File: src/rtl/axi_read_arbiter.sv
// Two-port AXI4 read arbiter: round-robin AR arbitration with per-port outstanding-burst limits,
// R beats routed back to the owning port by the MSB of m_RID.
module axi_read_arbiter #(
    parameter int C_M_AXI_ID_WIDTH   = 8,
    parameter int C_M_AXI_ADDR_WIDTH = 32,
    parameter int C_M_AXI_DATA_WIDTH = 512,
    parameter int MAX_OUTSTANDING    = 16
) (
    input  logic                            ap_clk,
    input  logic                            ap_rst_n,
    input  logic                            s0_ARVALID,
    output logic                            s0_ARREADY,
    input  logic [C_M_AXI_ADDR_WIDTH-1:0]   s0_ARADDR,
    input  logic [1:0]                      s0_ARBURST,
    input  logic [7:0]                      s0_ARLEN,
    input  logic [2:0]                      s0_ARSIZE,
    input  logic [C_M_AXI_ID_WIDTH-2:0]     s0_ARID,
    output logic                            s0_RVALID,
    input  logic                            s0_RREADY,
    output logic [C_M_AXI_DATA_WIDTH-1:0]   s0_RDATA,
    output logic                            s0_RLAST,
    output logic [C_M_AXI_ID_WIDTH-2:0]     s0_RID,
    output logic [1:0]                      s0_RRESP,
    input  logic                            s1_ARVALID,
    output logic                            s1_ARREADY,
    input  logic [C_M_AXI_ADDR_WIDTH-1:0]   s1_ARADDR,
    input  logic [1:0]                      s1_ARBURST,
    input  logic [7:0]                      s1_ARLEN,
    input  logic [2:0]                      s1_ARSIZE,
    input  logic [C_M_AXI_ID_WIDTH-2:0]     s1_ARID,
    output logic                            s1_RVALID,
    input  logic                            s1_RREADY,
    output logic [C_M_AXI_DATA_WIDTH-1:0]   s1_RDATA,
    output logic                            s1_RLAST,
    output logic [C_M_AXI_ID_WIDTH-2:0]     s1_RID,
    output logic [1:0]                      s1_RRESP,
    output logic                            m_ARVALID,
    input  logic                            m_ARREADY,
    output logic [C_M_AXI_ADDR_WIDTH-1:0]   m_ARADDR,
    output logic [1:0]                      m_ARBURST,
    output logic [7:0]                      m_ARLEN,
    output logic [2:0]                      m_ARSIZE,
    output logic [C_M_AXI_ID_WIDTH-1:0]     m_ARID,
    input  logic                            m_RVALID,
    output logic                            m_RREADY,
    input  logic [C_M_AXI_DATA_WIDTH-1:0]   m_RDATA,
    input  logic                            m_RLAST,
    input  logic [C_M_AXI_ID_WIDTH-1:0]     m_RID,
    input  logic [1:0]                      m_RRESP,
    output logic                            err_unexpected_r
);
    localparam int IW = C_M_AXI_ID_WIDTH;
    localparam int CW = $clog2(MAX_OUTSTANDING + 1);
    localparam logic [CW-1:0] CntMax = CW'(MAX_OUTSTANDING);
    localparam logic [CW-1:0] CntOne = CW'(1);

    typedef enum logic {StIdle, StBusy} state_e;

    state_e        state_q;
    logic          last_grant_q;
    logic [CW-1:0] cnt0_q, cnt1_q;
    logic          err_q;

    logic idle, elig0, elig1, grant0, grant1;
    logic rsel, r_last_hs, dec0, dec1, unexpected;

    always_comb begin
        // Gated by reset so no upstream handshake can occur while the block is held in reset.
        idle   = ap_rst_n && (state_q == StIdle);
        elig0  = s0_ARVALID && (cnt0_q < CntMax);
        elig1  = s1_ARVALID && (cnt1_q < CntMax);
        grant0 = idle && elig0 && (!elig1 || last_grant_q);
        grant1 = idle && elig1 && (!elig0 || !last_grant_q);
    end

    assign s0_ARREADY = grant0;
    assign s1_ARREADY = grant1;
    assign m_ARVALID  = (state_q == StBusy);

    // R path is purely combinational and independent of the AR FSM.
    assign rsel       = m_RID[IW-1];
    assign m_RREADY   = rsel ? s1_RREADY : s0_RREADY;
    assign s0_RVALID  = m_RVALID && !rsel;
    assign s1_RVALID  = m_RVALID && rsel;
    assign s0_RDATA   = m_RDATA;
    assign s1_RDATA   = m_RDATA;
    assign s0_RLAST   = m_RLAST;
    assign s1_RLAST   = m_RLAST;
    assign s0_RRESP   = m_RRESP;
    assign s1_RRESP   = m_RRESP;
    assign s0_RID     = m_RID[IW-2:0];
    assign s1_RID     = m_RID[IW-2:0];

    assign r_last_hs  = m_RVALID && m_RREADY && m_RLAST;
    assign dec0       = r_last_hs && !rsel && (cnt0_q != '0);
    assign dec1       = r_last_hs && rsel && (cnt1_q != '0);
    assign unexpected = r_last_hs && (rsel ? (cnt1_q == '0) : (cnt0_q == '0));

    assign err_unexpected_r = err_q;

    always_ff @(posedge ap_clk or negedge ap_rst_n) begin
        if (!ap_rst_n) begin
            state_q      <= StIdle;
            last_grant_q <= 1'b1;
            m_ARADDR     <= '0;
            m_ARBURST    <= '0;
            m_ARLEN      <= '0;
            m_ARSIZE     <= '0;
            m_ARID       <= '0;
        end else begin
            case (state_q)
                StIdle: begin
                    if (grant0 || grant1) begin
                        state_q      <= StBusy;
                        last_grant_q <= grant1;
                        m_ARADDR     <= grant1 ? s1_ARADDR : s0_ARADDR;
                        m_ARBURST    <= grant1 ? s1_ARBURST : s0_ARBURST;
                        m_ARLEN      <= grant1 ? s1_ARLEN : s0_ARLEN;
                        m_ARSIZE     <= grant1 ? s1_ARSIZE : s0_ARSIZE;
                        m_ARID       <= grant1 ? {1'b1, s1_ARID} : {1'b0, s0_ARID};
                    end
                end
                StBusy: begin
                    if (m_ARREADY) begin
                        state_q <= StIdle;
                    end
                end
                default: state_q <= StIdle;
            endcase
        end
    end

    always_ff @(posedge ap_clk or negedge ap_rst_n) begin
        if (!ap_rst_n) begin
            cnt0_q <= '0;
            cnt1_q <= '0;
            err_q  <= 1'b0;
        end else begin
            if (grant0 && !dec0) begin
                cnt0_q <= cnt0_q + CntOne;
            end else if (!grant0 && dec0) begin
                cnt0_q <= cnt0_q - CntOne;
            end
            if (grant1 && !dec1) begin
                cnt1_q <= cnt1_q + CntOne;
            end else if (!grant1 && dec1) begin
                cnt1_q <= cnt1_q - CntOne;
            end
            if (unexpected) begin
                err_q <= 1'b1;
            end
        end
    end

endmodule

File: config.mk
export PLATFORM = asap7
export DESIGN_NAME = axi_read_arbiter
export DESIGN_NICKNAME = d
export VERILOG_FILES = /design/src/rtl/axi_read_arbiter.sv
export SDC_FILE = /design/constraint.sdc
export NUM_CORES = 1
export LEC_CHECK = 0
export BUFFER_PORTS_ARGS = -buffer_cell BUFx4_ASAP7_75t_R
export CAP_MARGIN = 20
export CORE_AREA = 0.5 0.5 58.9 59.1
export CORNER = TC
export CTS_CLUSTER_DIAMETER = 40
export DETAILED_ROUTE_END_ITERATION = 16
export DIE_AREA = 0 0 59.4 59.6
export REMOVE_ABC_BUFFERS = 1
export SYNTH_ARGS = -nofsm -noshare
export SYNTH_HDL_FRONTEND = slang
export SYNTH_SLANG_ARGS = --single-unit
File: constraint.sdc
# times in ps, capacitances in fF
create_clock -name ap_clk -period 780 [get_ports ap_clk]
set_clock_uncertainty 20 [all_clocks]
set_input_delay 156 -clock ap_clk [delete_from_list [all_inputs] [get_ports ap_clk]]
set_output_delay 156 -clock ap_clk [all_outputs]
set_load 1 [all_outputs]
==> flow_summary.toml, run 1 <==
[outcome]
status = "complete, no violations"

[timing]
worstMarginPinSlew_ps = 203
slew_headroom_pct = 36.5
max_freq_mhz = 1740
post-route-period-util_pct = 73.5
rsz0062_at_grt = "no"
final-hold-violation-count = 0
fin_tns_setup_ps = 0
setup_ws_ps = 207
maxSlewViolCount = 0
min_period_ps = 573
setup_viol = 0
holdWs_ps = 40.3

[logic_synthesis]
yosysWarnings = 1
synth_compound_area_share_pct = 8.92
avgSynthCellArea_um2 = 0.0900
yosys.area.top_type = "BUFx2"
synth_adder_area_share_pct = 0.613
synth_comb_area_leader = "buffers and inverters"
ys_ff_latch = 66
ys_types = 25
synthCells = 1479
syn_area_um2 = 133
seq_area_frac_synth_pct = 18.8
synth_xor_area_share_pct = 0.723
synth_simple_gate_area_share_pct = 9.28
synth_area_leaders = "BUFx2 58%, DFFASRHQNx1 19%, OA21x2 4.4%, AO21x1 3.8%, AND2x2 3.6%"
yosysTopAreaCellShare_pct = 58.1

[die]
initial_core_util_pct = 3.91
die_x_um = 59.4
rows = 216
io_pins = 1739
core-area_um2 = 3400
dieArea_um2 = 3540
die_y_um = 59.6

[final_layout]
stdcell_area_um2 = 98.9
fin_cells = 1317
insertedDiodeCount = 0
final-seq-area_um2 = 25.0
multi_input_area_um2 = 26.0
utilization_pct = 2.91
area_delta_synth_final_pct = -25.7
nets = 1301
drive_gt1_share_pct = 47.7
n_fill_cell = 11400

[critical_path]
critPathKind = "primary input to primary output"
worstReg2RegEnd = "cnt1_q[3]"
crit_required_ps = 604
r2r_setup_slack_ps = 327
cp.arrival_ps = 397
path_max_fanout = 54
cpMostUsedCell = "BUFx4"
reg2regPathDepth = 10
crit_path_top_delay_cell = "BUFx4"
reg2reg_from = "cnt1_q[4]"
cpPeakStageDelay_ps = 54
start_kind = "primary input"
path_cells = "BUFx4 > AND4x1 > OAI21x1 > INVx4 > BUFx4"
critPathCaptureType = "primary output"

[placed_design]
place.port_buffers = 175
placed_area_um2 = 94.2
hpwl_um = 54400
dpl.cell_count = 1301
place.gp.congestion = 0.688
place_ws_ps = 207

[cts]
clk_latency_ps = 66
clock_path_buffers = 2
cts_buffers = 9
tritoncts = "done"
ctsRootBufferMaster = "BUFx16f"
clock_sinks = 66
clk_pin_slew_worst_paths_ps = 16
cts_hold_buf = 0
cts_setup_buffers = 0
cts_max_level = 3
cts_resized = 0

[route]
drcViolationCount = 0
drtPass1Iterations = 5
wire_per_inst_um = 42.1
wl_um = 55500
wl_m3_um = 2860
wl_m2_um = 2140
detail-route-antenna-nets = 0
drt_iter0_markers = 646
post_drt_via_cell_ratio = 8.01
wl_m4_um = 17900
vias = 10500

[power_and_ir_drop]
total_power_uw = 417
ir_drop_uv = 1850
p_leak_nw = 83.9
p_per_area_nw_per_um2 = 4220

[min_path]
hold_path_class = "flip-flop to flip-flop"
holdPathEnd = "m_ARID[7]"
hold_depth = 1
hp-start = "m_ARID[7]"

[global_routing]
grt_use_total_pct = 18.2
grt-ovfl-total = 0
grt_max_degree = 59
grt_pass1_wl_um = 56800
grt_pass1_vias = 6809

[run]
maxCapViolCount = 0
cells in the final DEF, fill, tap and decap left out, types with 7 or more instances in the layout:
master,n
OAI21x1,7
DFFASRHQNx1,66
OR3x1,53
TIEHIx1,66
BUFx24,8
AND2x2,55
NAND2x1,10
INVx1,66
OA21x2,57
BUFx4,175
AO21x1,58
area by class of cell:
cell class	instances	area share (%)
Clock buffer	11	4.01
Clock inverter	5	0.678
Inverter	67	3.01
Multi-Input combinational cell	271	26.3
Sequential cell	66	25.3
Tap cell	650	19.2
Tie cell	66	2.92
Timing Repair Buffer	181	18.6
state kept, by name, summed over array words and instances, names as in the netlist:
signal,flops
cnt0_q,5
cnt1_q,5
err_unexpected_r,1
last_grant_q,1
m_ARADDR,32
m_ARBURST,2
m_ARID,8
m_ARLEN,8
m_ARSIZE,3
m_ARVALID,1
layer usage:
metal / vias up / track usage (%) / part of all wire [%]
M1: 1790 / - / -
M2: 3364 / 3.43 / 3.9
M3: 2276 / 2.28 / 5.2
M4: 2223 / 33.2 / 32
M5: 488 / 47.6 / 43
M6: 403 / 9.20 / 5.3
M7: - / 16.4 / 11
logic make-up after synthesis:
logic type,count (synthesis)
DFF,66
AOI/OAI and AO/OA,123
adders and majority gates,4
xor gates and xnor gates,6
buffers and inverters,1141
and+or+nand+nor,138
other,1
where the power goes:
part / internal [mW] / total, mW / switching [mW] / leakage, nW
registers: 0.100 / 0.113 / 0.0126 / 9.99
clock network: 0.117 / 0.179 / 0.0623 / 6.93
logic: 0.0737 / 0.125 / 0.0515 / 67.0
total: 0.291 / 0.417 / 0.126 / 83.9
worst max-delay path by stage:
stage,start,to,cells after the start
global placement,ap_rst_n,cnt1_q[3],11
global route,ap_rst_n,s1_ARREADY,5
finish,ap_rst_n,s1_ARREADY,5
floorplan,s1_ARVALID,cnt1_q[3],10
CTS,ap_rst_n,s1_ARREADY,5
detailed placement,ap_rst_n,cnt1_q[3],11
synthesized netlist by cell type:
cell type and n:
BUFx2 1060, DFFASRHQNx1 66, INVx1 66, AO21x1 58
OA21x2 57, AND2x2 55, OR3x1 53, NAND2x1 10
BUFx6f 7, OAI21x1 7, BUFx3 6, NOR2x1 6
XNOR2x2 6, AND3x1 5, FAx1 4, AND4x1 2
AND5x1 2, NOR3x1 2, AO221x2 1, BUFx12f 1
INVx4 1, OR2x2 1, OR4x1 1, OR5x1 1
TIEHIx1 1
critical path: cells and delay by family:
family	cells	cell delay (ps)
buffers and inverters	3	134
and+or+nand+nor	1	46
AOI/OAI and AO/OA	1	22
Power figures use the tool's default switching activity.
==> run 2: changes to the inputs <==
Settings changed: ABC_AREA from default to 1, CORE_AREA 0.5 0.5 58.9 59.1 to 0.5 0.5 58.5 58.7, DIE_AREA 0 0 59.4 59.6 to 0 0 59 59.2.
Clock period 780 ps to 587 ps, I/O delays scaled along.
==> run 2 against run 1 <==
Compared with the run above: synthesized cell count is 2.9% lower; critical path depth is 2 higher; sequential share of layout area is 0.29 points higher; sequential power is 130% higher; non-clock buffer count stayed put; sequential cell count stayed put; clock power is 34% higher; largest power group is now combinational cells; highest routed layer unchanged.
==> flow_summary.toml, run 2 <==
[outcome]
status = "complete, no violations"

[final_layout]
nets = 1265
fin_cells = 1278
n_fill_cell = 11400
reg_top3 = "m_ARADDR (32), m_ARID (8), m_ARLEN (8)"
drive_gt1_share_pct = 43.1
final_cell_mix = "175 x BUFx4, 66 x DFFASRHQNx1, 66 x TIEHIx1"
multi_input_area_um2 = 24.7
largest_reg_flops = 32
largest_register = "m_ARADDR"
area_delta_synth_final_pct = -25.3
layout_commonest_cell = "BUFx4"
final-seq-area_um2 = 25.0
insertedDiodeCount = 0

[critical_path]
cp_top_family = "buffers and inverters"
critPathKind = "primary input to primary output"
cp.arrival_ps = 356
start_kind = "primary input"
cpMostUsedCell = "BUFx4"
crit_path_top_delay_cell = "BUFx4"
crit_required_ps = 450
cpPeakStageDelay_ps = 55
path_max_fanout = 55
critPathCaptureType = "primary output"
path_cells = "BUFx4 > NAND2x1 > NOR2x1 > NAND2x2 > INVx3 > BUFx6f > BUFx4"
reg2regPathDepth = 13
cp_num_buf_inv = 4
crit_cells = 7

[die]
io_pins = 1739
core-area_um2 = 3360
dieArea_um2 = 3490
rows = 215
die_x_um = 59
die_y_um = 59.2
initial_core_util_pct = 3.89

[timing]
max_freq_mhz = 2030
min_period_ps = 493
rsz0062_at_grt = "no"
worstMarginPinSlew_ps = 219
slew_headroom_pct = 31.5
final-hold-violation-count = 0
maxSlewViolCount = 0
post-route-period-util_pct = 84.0
setup_viol = 0
fin_tns_setup_ps = 0

[route]
wl_um = 55900
detail-route-antenna-nets = 0
post_drt_via_cell_ratio = 8.20
drt_iter0_markers = 806
drcViolationCount = 0
wire_per_inst_um = 43.8
vias = 10500
drtPass1Iterations = 4

[placed_design]
place.port_buffers = 175
hpwl_um = 55000
place.gp.congestion = 0.692
dpl.cell_count = 1262

[logic_synthesis]
syn_area_um2 = 131
synthArstFlopShare_pct = 100
avgSynthCellArea_um2 = 0.0911
seq_area_frac_synth_pct = 19.1
ys_types = 30
synth.most_common_cell = "BUFx2"
synth_flop_cell = "DFFASRHQNx1"
synth_area_leaders = "BUFx2 59%, DFFASRHQNx1 19%, AO22x1 5.2%, AO21x1 3.7%, OR2x2 3.5%"
yosys.area.top_type = "BUFx2"
yosysTopAreaCellShare_pct = 59.3
synth_common_cells = "1065 x BUFx2, 66 x DFFASRHQNx1, 66 x INVx1"
synthCells = 1436
ys_ff_latch = 66
yosysWarnings = 1

[cts]
cts_setup_buffers = 0
clk_pin_slew_worst_paths_ps = 16
clock_sinks = 66
cts_resized = 0
ctsRootBufferMaster = "BUFx16f"
clock_path_buffers = 2
cts_buffers = 9
clk_latency_ps = 63
cts_hold_buf = 0
cts_max_level = 3
tritoncts = "done"

[global_routing]
grt_max_degree = 63
grt_use_total_pct = 18.6
grt-ovfl-total = 0
grt_pass1_wl_um = 57000
grt_pass1_vias = 6372

[power_and_ir_drop]
power.share.sequential_pct = 30.0
p_switching_uw = 290
p_clk_share_pct = 27.5
p_leak_nw = 67.5
combPwrFrac_pct = 42.5
intPower_uw = 579
p_sw_share_pct = 33.3
ir_drop_uv = 1970
p_per_area_nw_per_um2 = 8900

[min_path]
hold_path_class = "primary input to asynchronous set/reset pin"

[run]
maxCapViolCount = 0
run 2: cell types whose count changed after synthesis, sizes merged, moves of 9 or more:
cell | before | now
OA21 | 57 | 1
OR3 | 53 | 1
OR2 | 1 | 53
AO22 | 0 | 52
AND2 | 55 | 7
NAND2 | 10 | 19
run 2: kinds of logic (layout without fill, tap and decap cells):
kind of cell	after synthesis	in the layout	share of synthesized area (%)
xor+xnor	5	5	0.635
flops	66	66	19.1
other cells	1	66	0.0334
fa+ha+maj	4	4	0.624
buf+inv	1137	267	61.9
compound gates	126	126	10.6
simple gates	97	97	7.09
run 2: path summary, 6_finish.rpt:
| path | start | to | slack, ps |
|---|---|---|---|
| setup / recovery | ap_rst_n | s0_ARREADY | 94 |
| hold / removal | ap_rst_n | m_ARADDR[12] | 30 |
| setup reg to reg | cnt0_q[4] | cnt1_q[4] | 178 |
| hold reg to reg | m_ARVALID | m_ARVALID | 43 |
| max in group asynchronous | ap_rst_n | last_grant_q | 396 |
| min in group ap_clk | m_ARVALID | m_ARVALID | 43 |
run 2: metal layers:
layer | up-vias | track usage, % | wire (um)
M7 | - | 16.5 | 5990
M6 | 385 | 8.39 | 2650
M5 | 488 | 48.7 | 24400
M4 | 2385 | 36.2 | 19200
M3 | 2249 | 1.43 | 1680
M2 | 3308 | 3.22 | 1980
M1 | 1664 | - | -
run 2: final cells by class:
type	instances	area share, %
Tap cell	647	19.3
Timing Repair Buffer	181	19.0
Clock buffer	10	3.98
Inverter	70	3.31
Clock inverter	6	0.522
Tie cell	66	2.95
Sequential cell	66	25.6
Multi-Input combinational cell	232	25.3
run 2: worst register-to-register path, delay by kind of cell (launching register included):
| kind | cells | stage delay [ps] |
|---|---|---|
| simple gates | 6 | 134 |
| flops | 1 | 80 |
| buf+inv | 3 | 57 |
| fa+ha+maj | 1 | 36 |
| xor+xnor | 1 | 35 |
| compound gates | 2 | 31 |
run 2: metrics by stage:
step                      worst slack (ps)  cell area (um2)  hold WS, ps  utilization [%]  power (mW)
final                                 94.0             97.7         30.2             2.91       0.869
after global routing                  76.7             97.7         22.7             2.91       0.903
after CTS                             90.4             97.7         9.86             2.91       0.880
after detailed placement              88.2             93.3         43.3             2.77       0.636
after global placement                88.3             93.3         43.7             2.77       0.634
after floorplan                       -208             55.9         40.1                -       0.464
run 2: power by group through the flow:
stage	clock network, mW	registers, mW	logic, mW
floorplan	0	0.259	0.205
global placement	0	0.263	0.371
detailed placement	0	0.263	0.373
CTS	0.245	0.261	0.374
global route	0.249	0.264	0.390
finish	0.239	0.261	0.370
==> run 3: changes to the inputs <==
Settings changed: ABC_AREA 1 to 0.
Clock period 587 ps to 410 ps, I/O delays scaled along.
==> run 3 against run 2 <==
Compared with the run above: worst hold slack improved by 3.6 ps; core utilization rose by 0.053 points; via count grew 2.2%; final cell count rose by 4.0%; sequential cell count stayed put; wire length shrank 1.8%; global-route usage decreased by 0.31 points; non-clock buffer count up 15; die area unchanged; combinational power decreased by 29%; critical path type is now flip-flop to primary output; largest cell class is now multi-input gates.
==> flow_summary.toml, run 3 (same netlist as run 1, synthesis figures left out) <==
[timing]
fin_tns_setup_ps = 0
maxSlewViolCount = 0
final-hold-violation-count = 0
max_freq_mhz = 2540
rsz0062_at_grt = "no"
setup_ws_ps = 16.1
min_period_ps = 394
post-route-period-util_pct = 96.1
setup_viol = 0
slew_headroom_pct = 26.5
worstMarginPinSlew_ps = 235

[run]
maxCapViolCount = 0

[power_and_ir_drop]
ir_drop_uv = 3090
intPower_uw = 506
p_sw_share_pct = 32.9
p_clk_share_pct = 36.8
p_per_area_nw_per_um2 = 7570
p_leak_nw = 85.5
p_switching_uw = 248
combPwrFrac_pct = 35.0
power.share.sequential_pct = 28.1
total_power_uw = 753

[final_layout]
final-seq-area_um2 = 25.0
drive_gt1_share_pct = 48.8
largest_reg_flops = 32
n_fill_cell = 11500
final_cell_mix = "174 x BUFx4, 66 x INVx1, 66 x DFFASRHQNx1, 66 x TIEHIx1, 58 x AO21x1"
multi_input_area_um2 = 26.0
insertedDiodeCount = 0
stdcell_area_um2 = 99.5
utilization_pct = 2.96
area_delta_synth_final_pct = -25.3
nets = 1316
reg_top3 = "m_ARADDR (32), m_ARID (8), m_ARLEN (8)"
largest_register = "m_ARADDR"
layout_commonest_cell = "BUFx4"

[critical_path]
critPathCaptureType = "primary output"
start_kind = "flip-flop"
cp.arrival_ps = 292
path_max_fanout = 53
path_cells = "BUFx3 > NAND2x1 > OAI21x1 > INVx4 > BUFx10 > BUFx4f"
r2r_setup_slack_ps = 22
crit_required_ps = 308
critPathKind = "flip-flop to primary output"
crit_path_top_delay_cell = "DFFASRHQNx1"
cpPeakStageDelay_ps = 62

[die]
die_x_um = 59
dieArea_um2 = 3490
core-area_um2 = 3360
die_y_um = 59.2
rows = 215
initial_core_util_pct = 3.96
io_pins = 1739

[min_path]
hold_path_class = "primary input to flip-flop"

[cts]
cts_buffers = 9
cts_max_level = 3
ctsRootBufferMaster = "BUFx16f"
tritoncts = "done"
clock_sinks = 66
clk_pin_slew_worst_paths_ps = 14
clock_path_buffers = 2
clk_latency_ps = 67

[placed_design]
place.port_buffers = 175
place_ws_ps = -0.482
placed_area_um2 = 95.1
hpwl_um = 54100
place.gp.congestion = 0.684

[outcome]
status = "complete, no violations"

[route]
vias = 10700
drcViolationCount = 0
drtPass1Iterations = 4
wl_um = 55000
wire_per_inst_um = 41.3
drt_iter0_markers = 749
post_drt_via_cell_ratio = 8.06
detail-route-antenna-nets = 0

[global_routing]
grt_pass1_wl_um = 56100
grt_use_total_pct = 18.3
grt_max_degree = 60
grt_pass1_vias = 6749
grt-ovfl-total = 0
run 3: layout make-up:
type / count / share of cell area [%]
clock inverters: 6 / 0.791
well taps: 647 / 19.0
repair buffers: 196 / 20.0
clock buffers: 10 / 3.11
flip-flops and latches: 66 / 25.1
tie cells: 66 / 2.90
multi-input cells: 271 / 26.1
inverters: 67 / 2.99
run 3: final timing paths:
kind / to / cells after the start / from
max: s1_ARREADY / 6 / cnt0_q[4]
min: m_ARVALID / 3 / m_ARREADY
max reg2reg: m_ARADDR[21] / 6 / cnt0_q[4]
min reg2reg: m_ARID[7] / 1 / m_ARID[7]
max in group asynchronous: last_grant_q / 3 / ap_rst_n
min in group asynchronous: err_unexpected_r / 3 / ap_rst_n
run 3: repair_timing:
action	CTS	global route
setup buffers	2	0
hold endpoints to repair	8	0
hold buffers	3	0
setup endpoints to repair	1	22
gates cloned	0	0
resized for setup	2	2
run 3: worst max-delay path, delay by kind of cell, from the launching register on:
family          cells  cell delay, ps
flops               1              62
simple gates        1              17
compound gates      1              19
buf+inv             4             103
run 3: stage by stage:
stage | hold WS, ps | std cells
floorplan | 35.2 | 470
global placement | 38.1 | 1308
detailed placement | 37.9 | 1308
CTS | 15.5 | 1329
global route | 30.9 | 1329
finish | 33.8 | 1329
run 3: layer usage:
metal / global-route usage, % / routed length, um / part of all wire (%) / vias up
M7: 17.3 / 6250 / 11 / -
M6: 8.65 / 2720 / 5.0 / 412
M5: 46.8 / 23700 / 43 / 520
M4: 34.3 / 18200 / 33 / 2364
M3: 2.13 / 1940 / 3.5 / 2164
M2: 3.59 / 2150 / 3.9 / 3429
M1: - / - / - / 1820
run 3: power groups by stage:
stage / Combinational (mW) / Clock [mW] / Sequential [mW]
after global placement: 0.266 / 0 / 0.214
after global routing: 0.280 / 0.293 / 0.214
after detailed placement: 0.268 / 0 / 0.215
after CTS: 0.270 / 0.284 / 0.212
after floorplan: 0.134 / 0 / 0.214
final: 0.264 / 0.278 / 0.212
